`config.mk`:
```
export PLATFORM = ihp-sg13g2
export DESIGN_NAME = cms_ctrl_sequencer
export DESIGN_NICKNAME = d
export VERILOG_FILES = /design/src/rtl/cms_ctrl_sequencer.sv
export SDC_FILE = /design/constraint.sdc
export NUM_CORES = 1
export LEC_CHECK = 0
export ABC_AREA = 1
export BUFFER_PORTS_ARGS = -buffer_cell sg13g2_buf_2
export CORE_AREA = 24 24 270 273
export CTS_CLUSTER_SIZE = 8
export DETAILED_ROUTE_END_ITERATION = 7
export DIE_AREA = 0 0 294 297
export PLACE_DENSITY = 0.86
export SETUP_SLACK_MARGIN = 0.4
export SLEW_MARGIN = 10
export SYNTH_ARGS = -nofsm -noshare
export SYNTH_HDL_FRONTEND = slang
export SYNTH_SLANG_ARGS = --single-unit
```
`constraint.sdc`:
```
create_clock -name clk -period 1.09 [get_ports clk]
set_clock_uncertainty 0.15 [all_clocks]
set_input_delay 0.1635 -clock clk [delete_from_list [all_inputs] [get_ports clk]]
set_output_delay 0.1635 -clock clk [all_outputs]
set_load 0.01 [all_outputs]
```
`src/rtl/cms_ctrl_sequencer.sv`:
```
// Command FIFO plus SETUP/STROBE/GAP write sequencer for the continuous monitoring system control bus.
// Optional build macro CMS_SEQ_PAUSE_EN holds the monitoring enable low while the sequencer is busy.
module cms_ctrl_sequencer #(
  parameter int ADDR_WIDTH    = 8,
  parameter int DATA_WIDTH    = 64,
  parameter int FIFO_DEPTH    = 4,
  parameter int STROBE_CYCLES = 2,
  parameter int GAP_CYCLES    = 2
) (
  input  logic                                clk,
  input  logic                                rst_n,
  input  logic                                cmd_valid,
  output logic                                cmd_ready,
  input  logic [ADDR_WIDTH-1:0]               cmd_addr,
  input  logic [DATA_WIDTH-1:0]               cmd_wdata,
  input  logic                                en_in,
  output logic [ADDR_WIDTH-1:0]               ctrl_addr,
  output logic [DATA_WIDTH-1:0]               ctrl_wdata,
  output logic                                ctrl_write_enable,
  output logic                                en,
  output logic                                busy,
  output logic [$clog2(FIFO_DEPTH+1)-1:0]     cmd_count,
  output logic [15:0]                         writes_done
);

  localparam int CNT_W  = $clog2(FIFO_DEPTH + 1);
  localparam int PTR_W  = $clog2(FIFO_DEPTH);
  localparam int PH_MAX = (STROBE_CYCLES > GAP_CYCLES) ? STROBE_CYCLES : GAP_CYCLES;
  localparam int PH_W   = $clog2(PH_MAX + 1);

  localparam logic [CNT_W-1:0] FULL        = CNT_W'(FIFO_DEPTH);
  localparam logic [PH_W-1:0]  STROBE_LAST = PH_W'(STROBE_CYCLES - 1);
  localparam logic [PH_W-1:0]  GAP_LAST    = PH_W'(GAP_CYCLES - 1);

  typedef enum logic [1:0] {IDLE, SETUP, STROBE, GAP} state_t;

  state_t                 state_q, state_d;
  logic [PH_W-1:0]        phase_q, phase_d;
  logic [CNT_W-1:0]       count_q, count_d;
  logic [PTR_W-1:0]       rd_ptr_q, rd_ptr_d;
  logic [PTR_W-1:0]       wr_ptr_q, wr_ptr_d;
  logic [ADDR_WIDTH-1:0]  ctrl_addr_q, ctrl_addr_d;
  logic [DATA_WIDTH-1:0]  ctrl_wdata_q, ctrl_wdata_d;
  logic [15:0]            writes_done_q, writes_done_d;
  logic                   en_q, en_d;
  logic                   push, pop;

  logic [ADDR_WIDTH-1:0]  fifo_addr_q  [FIFO_DEPTH];
  logic [DATA_WIDTH-1:0]  fifo_wdata_q [FIFO_DEPTH];

  // Ready depends only on the stored count, so a full FIFO never accepts on a pop edge.
  assign cmd_ready         = rst_n && (count_q != FULL);
  assign push              = cmd_valid && cmd_ready;
  assign busy              = (state_q != IDLE) || (count_q != '0);
  assign ctrl_write_enable = (state_q == STROBE);
  assign ctrl_addr         = ctrl_addr_q;
  assign ctrl_wdata        = ctrl_wdata_q;
  assign cmd_count         = count_q;
  assign writes_done       = writes_done_q;
  assign en                = en_q;

  always_comb begin
    state_d       = state_q;
    phase_d       = phase_q;
    pop           = 1'b0;
    writes_done_d = writes_done_q;

    case (state_q)
      IDLE: begin
        if (count_q != '0) begin
          pop     = 1'b1;
          state_d = SETUP;
        end
      end
      SETUP: begin
        state_d = STROBE;
        phase_d = '0;
      end
      STROBE: begin
        if (phase_q == STROBE_LAST) begin
          state_d = GAP;
          phase_d = '0;
        end else begin
          phase_d = phase_q + PH_W'(1);
        end
      end
      GAP: begin
        if (phase_q == GAP_LAST) begin
          writes_done_d = writes_done_q + 16'd1;
          phase_d       = '0;
          if (count_q != '0) begin
            pop     = 1'b1;
            state_d = SETUP;
          end else begin
            state_d = IDLE;
          end
        end else begin
          phase_d = phase_q + PH_W'(1);
        end
      end
      default: state_d = IDLE;
    endcase
  end

  always_comb begin
    ctrl_addr_d  = ctrl_addr_q;
    ctrl_wdata_d = ctrl_wdata_q;
    rd_ptr_d     = rd_ptr_q;
    wr_ptr_d     = wr_ptr_q;
    count_d      = count_q;

    if (pop) begin
      ctrl_addr_d  = fifo_addr_q[rd_ptr_q];
      ctrl_wdata_d = fifo_wdata_q[rd_ptr_q];
      rd_ptr_d     = rd_ptr_q + PTR_W'(1);
    end
    if (push) begin
      wr_ptr_d = wr_ptr_q + PTR_W'(1);
    end

    if (push && !pop) begin
      count_d = count_q + CNT_W'(1);
    end else if (pop && !push) begin
      count_d = count_q - CNT_W'(1);
    end
  end

  always_comb begin
`ifdef CMS_SEQ_PAUSE_EN
    en_d = en_in && !busy;
`else
    en_d = en_in;
`endif
  end

  // Payload storage needs no reset: the occupancy count gates every read.
  always_ff @(posedge clk) begin
    if (push) begin
      fifo_addr_q[wr_ptr_q]  <= cmd_addr;
      fifo_wdata_q[wr_ptr_q] <= cmd_wdata;
    end
  end

  always_ff @(posedge clk) begin
    if (!rst_n) begin
      state_q       <= IDLE;
      phase_q       <= '0;
      count_q       <= '0;
      rd_ptr_q      <= '0;
      wr_ptr_q      <= '0;
      ctrl_addr_q   <= '0;
      ctrl_wdata_q  <= '0;
      writes_done_q <= '0;
      en_q          <= 1'b0;
    end else begin
      state_q       <= state_d;
      phase_q       <= phase_d;
      count_q       <= count_d;
      rd_ptr_q      <= rd_ptr_d;
      wr_ptr_q      <= wr_ptr_d;
      ctrl_addr_q   <= ctrl_addr_d;
      ctrl_wdata_q  <= ctrl_wdata_d;
      writes_done_q <= writes_done_d;
      en_q          <= en_d;
    end
  end

endmodule

```
==> qor.yml, run 1 <==
floorplan:
  io_pins: 171
  die_w_um: 294
  start_util_pct: 52.7
  row_count: 65
  die_y_um: 297
  core_sq_um: 60400
  die_area_sq_um: 87300
  tap_cells: 0
sta:
  max_slew_margin_pct: 91.0
  drv_fanout: 0
  rsz0062_at_grt: "true"
  finalHoldViolations: 0
  period_share_pct: 134
  setup_slack_ns: -0.368
  tightest_slew_ns: 0.225
  min_period_ns: 1.46
  slew_viol_final: 0
  fmax_mhz: 686
  finalSetupViolations: 387
  holdWs_ns: 0.0751
critical_path:
  cp_top_family: "buffers and inverters"
  slowest_stage: "dfrbpq_2"
  critical_path_class: "reg -> reg"
  arrival_ns: 1.48
  cp.buffers_inverters: 4
  crit_fanout: 7
  cp-end-kind: "register"
  cp_cell_sequence: "nor2_2 > a21oi_2 > nand2_2 > inv_2 > nand3_1 > buf_8 > buf_16 > buf_16 > o21ai_1"
  required_ns: 1.11
  crit_top_cell: "buf_16"
  max_stage_delay_ns: 0.19
  startpoint_type: "register"
route:
  finalWirelength_um: 102000
  vias: 18500
  dr.pass1.iters: 5
  wl_metal2_um: 53700
  drt_iter0_drc: 1954
  wl_metal3_um: 33900
  drcViolationCount: 0
  avgRoutedWirePerCell_um: 35.9
  ant_nets: 0
  metal4RoutedLength_um: 14100
  vias_per_cell: 6.53
placed_design:
  gp_congestion: 0.511
  post-place-ws_ns: -0.292
  numPortBuffers: 170
  hpwl_um: 50300
layout:
  layout_common_cells: "o21ai_1 (435), tiehi (388), dfrbpq_1 (333)"
  fin_nets: 2902
  nFillCells: 1663
  area_growth_pct: 59.8
  layout-drive-gt1-share_pct: 30.0
  final_common_cell: "o21ai_1"
  diodes: 0
synthesis:
  synth-warning-count: 1
  synth_top_area_share_pct: 59.8
  syn_area_sq_um: 31800
  yosys.area.top_type: "dfrbpq_1"
  ys_types: 29
  synth_top_flop_cell: "dfrbpq_1"
  ys_seq_area_share_pct: 59.8
  syn_inst: 1810
  synthTopCellsByArea: "dfrbpq_1 (60%), o21ai_1 (12%), nand2_1 (7.1%)"
  synth_area_per_cell_sq_um: 17.6
  ys_seq_elements: 388
global_routing:
  antenna_found_initial: 0
  grt_start_max_net_pins: 9
  grt_pass1_vias: 16700
  gr-usage-all-layers_pct: 12.6
  overflow: 0
  grt_pass1_wl_um: 129000
status:
  status: "complete, but fails checks"
  violations: "negative setup slack"
flow_run:
  drv_cap: 0
clock_network:
  clkLatencyLatePin_ns: 0.34
  cts_root_buffer: "buf_8"
  cts_buffers: 58
  cts_tree: "built"
  htreeDepth: 3
  numClockSinks: 388
  clk_pin_slew_ns: 0.03
  cts_max_path_buffers: 3
hold_path:
  hold_class: "in -> reg"
pwr:
  p_leak_nw: 1260
  fin_total_pwr_mw: 64.5
  p_per_area_nw_per_um2: 1270
  peakVddDrop_uv: 20400
==> worst paths after layout <==
check / start / end / slack (ns) / depth (start not counted)
max reg2reg: cmd_count[1] / fifo_wdata_q[2][21] / -0.37 / 9
max: cmd_count[1] / fifo_wdata_q[2][21] / -0.37 / 9
min reg2reg: fifo_addr_q[1][3] / fifo_addr_q[1][3] / 0.14 / 2
min: rst_n / ctrl_wdata[4] / 0.08 / 4
==> metrics by stage <==
step / util (%) / instance area [sq um] / setup TNS, ns / cells
after CTS: 78.8 / 47600 / -68.59 / 2752
after global routing: 84.1 / 50800 / -116.43 / 2832
after detailed placement: 64.3 / 38800 / -76.48 / 2554
after global placement: 64.3 / 38800 / -63.61 / 2554
final: 84.1 / 50800 / -89.49 / 2832
after floorplan: - / 35400 / -32.09 / 2197
==> registers in the layout (all words and copies together), names as in the netlist <==
name / count
en: 1
wr_ptr_q: 2
rd_ptr_q: 2
phase_q: 2
state_q: 2
fifo_wdata_q: 256
writes_done: 16
fifo_addr_q: 32
ctrl_addr: 8
ctrl_wdata: 64
cmd_count: 3
==> report_power, final <==
group / internal [mW] / total [mW] / switching (mW)
combinational: 12.6 / 22.5 / 9.96
clock: 8.03 / 12.7 / 4.65
sequential: 26.6 / 29.3 / 2.64
==> cell usage after synthesis (16+ instances only) <==
library cell and n:
o21ai_1 435, buf_8 25, dfrbpq_1 388, buf_1 47, buf_4 16, nand2_1 312, mux2_1 73, inv_1 164
nor3_1 18, buf_2 43, a21oi_1 223, nor2_1 26
==> worst min-delay path: cells and delay by family <==
kind | cells | cell delay, ns
buf+inv | 2 | 0.22
compound gates | 2 | 0.12
==> per-layer routing <==
layer,share of wire (%),global-route usage (%),vias up
Metal5,0.060,0,-
Metal4,14,1.81,16
Metal3,33,15.9,1512
Metal2,53,34.8,8941
Metal1,-,-,8030
==> final cells by class <==
class / instances / area (sq um) / area share, %
clock inverters: 1 / 10.9 / 0.0214
repair buffers: 700 / 13900 / 27.4
tie cells: 388 / 2820 / 5.54
inverters: 168 / 936 / 1.84
flip-flops and latches: 388 / 19100 / 37.6
multi-input cells: 1122 / 11200 / 22.1
clock buffers: 65 / 2750 / 5.42
==> kinds of logic after synthesis <==
| group | Yosys count | share of synthesized area [%] |
|---|---|---|
| other | 1 | 0.0228 |
| flip-flops | 388 | 59.8 |
| AO/OA/AOI/OAI | 660 | 18.9 |
| XOR/XNOR | 1 | 0.0457 |
| buffers and inverters | 299 | 7.80 |
| multiplexers | 73 | 4.17 |
| AND/OR/NAND/NOR | 388 | 9.31 |
==> what timing repair did <==
action                                  4_1_cts  5_1_grt
hold buffers                                 72        1
endpoints found under the setup margin      483      483
pin swaps                                    60       75
endpoints found under the hold margin       289        4
setup buffers                                60       79
resized for setup                           450      299
(Power assumes the default switching activity.)
==> inputs of run 2 (changes only) <==
--- a/config.mk
+++ b/config.mk
@@ -5,12 +5,11 @@
 export SDC_FILE = /design/constraint.sdc
 export NUM_CORES = 1
 export LEC_CHECK = 0
-export ABC_AREA = 1
 export BUFFER_PORTS_ARGS = -buffer_cell sg13g2_buf_2
-export CORE_AREA = 24 24 270 273
+export CORE_AREA = 24 24 269 272
 export CTS_CLUSTER_SIZE = 8
 export DETAILED_ROUTE_END_ITERATION = 7
-export DIE_AREA = 0 0 294 297
+export DIE_AREA = 0 0 293 296
 export PLACE_DENSITY = 0.86
 export SETUP_SLACK_MARGIN = 0.4
 export SLEW_MARGIN = 10
==> qor.yml, run 2 <==
critical_path:
  crit_fanout: 8
  cp-end-kind: "register"
  crit_end: "fifo_wdata_q[2][31]"
  r2r_slack_ns: -0.36
  arrival_ns: 1.51
  reg2reg_from: "cmd_count[0]"
  reg2reg_to: "fifo_wdata_q[2][31]"
  cp.buffers_inverters: 5
  startpoint_type: "register"
  cp_cell_sequence: "nor2_2 > nand2_2 > nand3_1 > buf_1 > nand3b_1 > buf_8 > buf_8 > buf_16 > buf_16 > mux2_1"
  cp.depth: 10
  ff2ff_path_depth: 10
  required_ns: 1.15
  slowest_stage: "dfrbpq_2"
  critical_path_class: "reg -> reg"
  max_stage_delay_ns: 0.20
  cp-startpoint: "cmd_count[0]"
  cp_top_family: "buffers and inverters"
sta:
  setup_slack_ns: -0.359
  tightest_slew_ns: 0.188
  max_slew_margin_pct: 92.5
  fmax_mhz: 690
  period_share_pct: 133
  finalHoldViolations: 0
  rsz0062_at_grt: "true"
  slew_viol_final: 0
  finalSetupViolations: 387
  setup_tns_ns: -84.04
  drv_fanout: 0
  min_period_ns: 1.45
floorplan:
  die_y_um: 296
  io_pins: 171
  core_sq_um: 59200
  row_count: 64
  start_util_pct: 53.1
  die_area_sq_um: 86700
  tap_cells: 0
  die_w_um: 293
placed_design:
  dpl_cell_area_sq_um: 37800
  hpwl_um: 45300
  gp_congestion: 0.523
  numPortBuffers: 170
clock_network:
  htreeDepth: 3
  cts_buffers: 58
  clkLatencyLatePin_ns: 0.34
  clk_pin_slew_ns: 0.03
  cts_tree: "built"
  cts_max_path_buffers: 3
  cts_root_buffer: "buf_8"
  numClockSinks: 388
global_routing:
  overflow: 0
  grt_start_max_net_pins: 9
  gr-usage-all-layers_pct: 10.1
  grt_pass1_wl_um: 102000
  grt_pass1_vias: 12900
  antenna_found_initial: 0
synthesis:
  syn_area_sq_um: 31500
  yosys.area.top_type: "dfrbpq_1"
  synth_area_per_cell_sq_um: 26.5
  synth_top_area_share_pct: 60.4
  synth_top_flop_cell: "dfrbpq_1"
  ys_types: 35
  synth-warning-count: 1
  ys_seq_area_share_pct: 60.4
  synth_top_cells_by_count: "dfrbpq_1 (388), mux2_1 (288), a21oi_1 (84)"
  synthTopCellsByArea: "dfrbpq_1 (60%), mux2_1 (17%), mux4_1 (8.7%)"
  yosysMostFrequentCell: "dfrbpq_1"
  syn_inst: 1186
  ys_seq_elements: 388
route:
  wl_metal3_um: 27300
  vias_per_cell: 5.96
  drcViolationCount: 0
  wl_metal2_um: 43400
  drt_iter0_drc: 886
  avgRoutedWirePerCell_um: 34.9
  ant_nets: 0
  vias: 12700
  metal4RoutedLength_um: 3440
  finalWirelength_um: 74100
  dr.pass1.iters: 5
layout:
  final_common_cell: "tiehi"
  fin_nets: 2194
  diodes: 0
  regMostFlops: "fifo_wdata_q"
  area_growth_pct: 50.2
  largest_reg_flops: 256
  layout-drive-gt1-share_pct: 32.5
  layout_common_cells: "tiehi (388), dfrbpq_1 (311), mux2_1 (288)"
  post-route-util_pct: 79.8
  fin_area_sq_um: 47300
pwr:
  p_per_area_nw_per_um2: 971
  fin_total_pwr_mw: 45.9
  p_leak_nw: 1330
  peakVddDrop_uv: 21200
status:
  status: "complete, but fails checks"
  violations: "negative setup slack"
flow_run:
  drv_cap: 0
hold_path:
  hold_class: "in -> reg"
## run 2: logic make-up after synthesis
logic type                after synthesis  share of synthesized area, %
DFF                                   388                          60.4
and+or+nand+nor                       152                          4.01
muxes                                 360                          25.3
AOI/OAI and AO/OA                     167                          4.87
xor gates and xnor gates               17                         0.784
other                                   1                        0.0231
buffers and inverters                 101                          4.57
## run 2: layer usage
metal / share of wire, % / vias to the layer above / global-route usage, %
Metal5: 0 / - / 0
Metal4: 4.6 / 0 / 0.361
Metal3: 37 / 443 / 14.1
Metal2: 59 / 6044 / 27.4
Metal1: - / 6176 / -
## run 2: through the flow
step | setup slack [ns] | cells | hold slack [ns]
3_3_place_gp | -0.243 | 1853 | 0.140
3_5_place_dp | -0.281 | 1853 | 0.148
4_1_cts | -0.279 | 2070 | -0.00446
2_1_floorplan | -0.169 | 1573 | 0.105
5_1_grt | -0.420 | 2124 | 0.0125
6_report | -0.359 | 2124 | 0.0211
## run 2: where the power goes
group	switching [mW]	internal, mW
Clock	4.25	8.02
Combinational	3.52	5.89
Sequential	1.23	23.0
## run 2: worst register-to-register path, stage delays in order, from the launching register on
cell and delay (ns):
dfrbpq_2 0.20, nor2_2 0.05, nand2_2 0.04, nand3_1 0.12, buf_1 0.11, nand3b_1 0.14
buf_8 0.13, buf_8 0.08, buf_16 0.07, buf_16 0.08, mux2_1 0.15
## run 2: area by class of cell
type                    count  area, sq um
repair buffers            579        10700
inverters                   7         56.2
clock inverters             1         10.9
clock buffers              65         2750
fillers                  1769        12000
flip-flops and latches    388        19100
multi-input cells         696        11700
tie cells                 388         2820
## run 2: worst min-delay path by stage
stage / from / endpoint / slack (ns) / depth (start not counted)
3_3_place_gp: ctrl_wdata[54] / ctrl_wdata[54] / 0.14 / 2
3_5_place_dp: ctrl_wdata[50] / ctrl_wdata[50] / 0.15 / 2
4_1_cts: rst_n / en / -0.004 / 3
5_1_grt: rst_n / en / 0.01 / 3
2_1_floorplan: en_in / en / 0.10 / 1
6_report: rst_n / en / 0.02 / 3
## run 2: timing repair
item	CTS	global route
setup buffers	78	54
pin swaps	21	36
setup endpoints to repair	482	482
hold endpoints to repair	290	0
hold buffers	73	0
resized for setup	285	197
==> inputs of run 3 (changes only) <==
--- a/config.mk
+++ b/config.mk
@@ -12,6 +12,7 @@
 export DIE_AREA = 0 0 293 296
 export PLACE_DENSITY = 0.86
 export SETUP_SLACK_MARGIN = 0.4
+export SKIP_CTS_REPAIR_TIMING = 1
 export SLEW_MARGIN = 10
 export SYNTH_ARGS = -nofsm -noshare
 export SYNTH_HDL_FRONTEND = slang
==> qor.yml, run 3 (synthesized netlist as in run 2, its figures left out) <==
sta:
  min_period_ns: 1.41
  drv_fanout: 0
  setup_slack_ns: -0.317
  period_share_pct: 129
  slew_viol_final: 0
  finalSetupViolations: 387
  holdWs_ns: 0.0387
  rsz0062_at_grt: "true"
  tightest_slew_ns: 0.178
  fmax_mhz: 711
  setup_tns_ns: -86.40
  finalHoldViolations: 0
  max_slew_margin_pct: 92.9
pwr:
  p_per_area_nw_per_um2: 992
  p_leak_nw: 1380
  peakVddDrop_uv: 15400
  fin_total_pwr_mw: 44.8
status:
  status: "complete, but fails checks"
  violations: "negative setup slack"
critical_path:
  cp_top_family: "buffers and inverters"
  cp-end-kind: "register"
  arrival_ns: 1.46
  required_ns: 1.15
  cp-startpoint: "cmd_count[2]"
  cp.buffers_inverters: 5
  crit_fanout: 8
  cp_cell_sequence: "buf_4 > nand2_2 > nand3_1 > nand3b_1 > buf_4 > buf_8 > buf_16 > buf_16 > mux2_1"
  reg2reg_from: "cmd_count[2]"
  critical_path_class: "reg -> reg"
  max_stage_delay_ns: 0.19
  startpoint_type: "register"
  slowest_stage: "dfrbpq_2"
clock_network:
  clkLatencyLatePin_ns: 0.34
  cts_buffers: 58
  cts_root_buffer: "buf_8"
  htreeDepth: 3
  numClockSinks: 388
  cts_max_path_buffers: 3
  clk_pin_slew_ns: 0.03
  cts_tree: "built"
placed_design:
  dp_cells: 1853
  hpwl_um: 45300
  numPortBuffers: 170
  gp_congestion: 0.523
  dpl_cell_area_sq_um: 37800
layout:
  layout_common_cells: "tiehi (388), dfrbpq_1 (376), mux2_1 (288)"
  diodes: 0
  regArea_sq_um: 19000
  layout-drive-gt1-share_pct: 28.8
  nFillCells: 1993
  fin_area_sq_um: 45100
  final_common_cell: "tiehi"
  area_growth_pct: 43.4
  fin_nets: 2124
  largest_reg_flops: 256
  regMostFlops: "fifo_wdata_q"
  stdcell_count: 2054
  multiInputGateArea_sq_um: 11700
route:
  drt_iter0_drc: 682
  avgRoutedWirePerCell_um: 33.0
  vias_per_cell: 5.78
  finalWirelength_um: 67800
  ant_nets: 0
  dr.pass1.iters: 5
  drcViolationCount: 0
  vias: 11900
floorplan:
  die_w_um: 293
  die_y_um: 296
  core_sq_um: 59200
  die_area_sq_um: 86700
  start_util_pct: 53.1
  tap_cells: 0
  row_count: 64
  io_pins: 171
global_routing:
  grt_start_max_net_pins: 9
  antenna_found_initial: 0
  grt_pass1_vias: 12000
  gr-usage-all-layers_pct: 8.72
  grt_pass1_wl_um: 89000
  overflow: 0
hold_path:
  hold_start: "rst_n"
  hold_class: "in -> reg"
flow_run:
  drv_cap: 0
## run 3: cell types whose count changed in the layout (fill, tap and decap cells not counted)
cell / previous run / this run
buf_2: 122 / 188
a21oi_1: 10 / 22
buf_8: 171 / 92
nand2_1: 4 / 5
nor2_1: 18 / 20
nor2_2: 8 / 6
buf_1: 130 / 80
dfrbpq_2: 77 / 12
buf_16: 132 / 125
dfrbpq_1: 311 / 376
a21oi_2: 74 / 62
nand2_2: 78 / 77
## run 3: final cells by class
cell class                 instances  share of cell area (%)
clock buffer                      65                    6.10
clock inverter                     1                  0.0241
multi-input combinational        696                    25.9
timing repair buffer             509                    19.5
sequential                       388                    42.2
tie                              388                    6.24
inverter                           7                   0.125
## run 3: worst reg2reg max path: cells and delay by family, from the launching register on
| kind | cells | stage delay, ns |
|---|---|---|
| buffers and inverters | 5 | 0.46 |
| DFF | 1 | 0.19 |
| and+or+nand+nor | 3 | 0.34 |
| muxes | 1 | 0.14 |
## run 3: final timing paths
kind | end | slack [ns] | cells after the start
hold reg to reg | ctrl_addr[1] | 0.16 | 2
hold / removal | en | 0.04 | 3
setup reg to reg | fifo_wdata_q[2][50] | -0.32 | 9
setup / recovery | fifo_wdata_q[2][50] | -0.32 | 9
## run 3: layer usage
| metal | part of all wire (%) | track usage [%] | wire (um) | vias to the layer above |
|---|---|---|---|---|
| Metal2 | 60 | 22.3 | 40400 | 5667 |
| Metal5 | 0 | 0 | 0 | - |
| Metal1 | - | - | - | 6044 |
| Metal3 | 39 | 13.4 | 26400 | 170 |
| Metal4 | 1.4 | 0 | 956 | 0 |
## run 3: stage by stage
stage | setup WS, ns | util [%]
global route | -0.407 | 76.2
detailed placement | -0.281 | 63.8
CTS | -0.546 | 68.5
floorplan | -0.169 | -
global placement | -0.243 | 63.8
finish | -0.317 | 76.2
## run 3: where the power goes
group          total [mW]  internal (mW)  switching (mW)
logic                8.47           5.18            3.29
clock network        12.3           8.02            4.25
registers            24.0           22.9            1.12
total                44.8           36.1            8.67
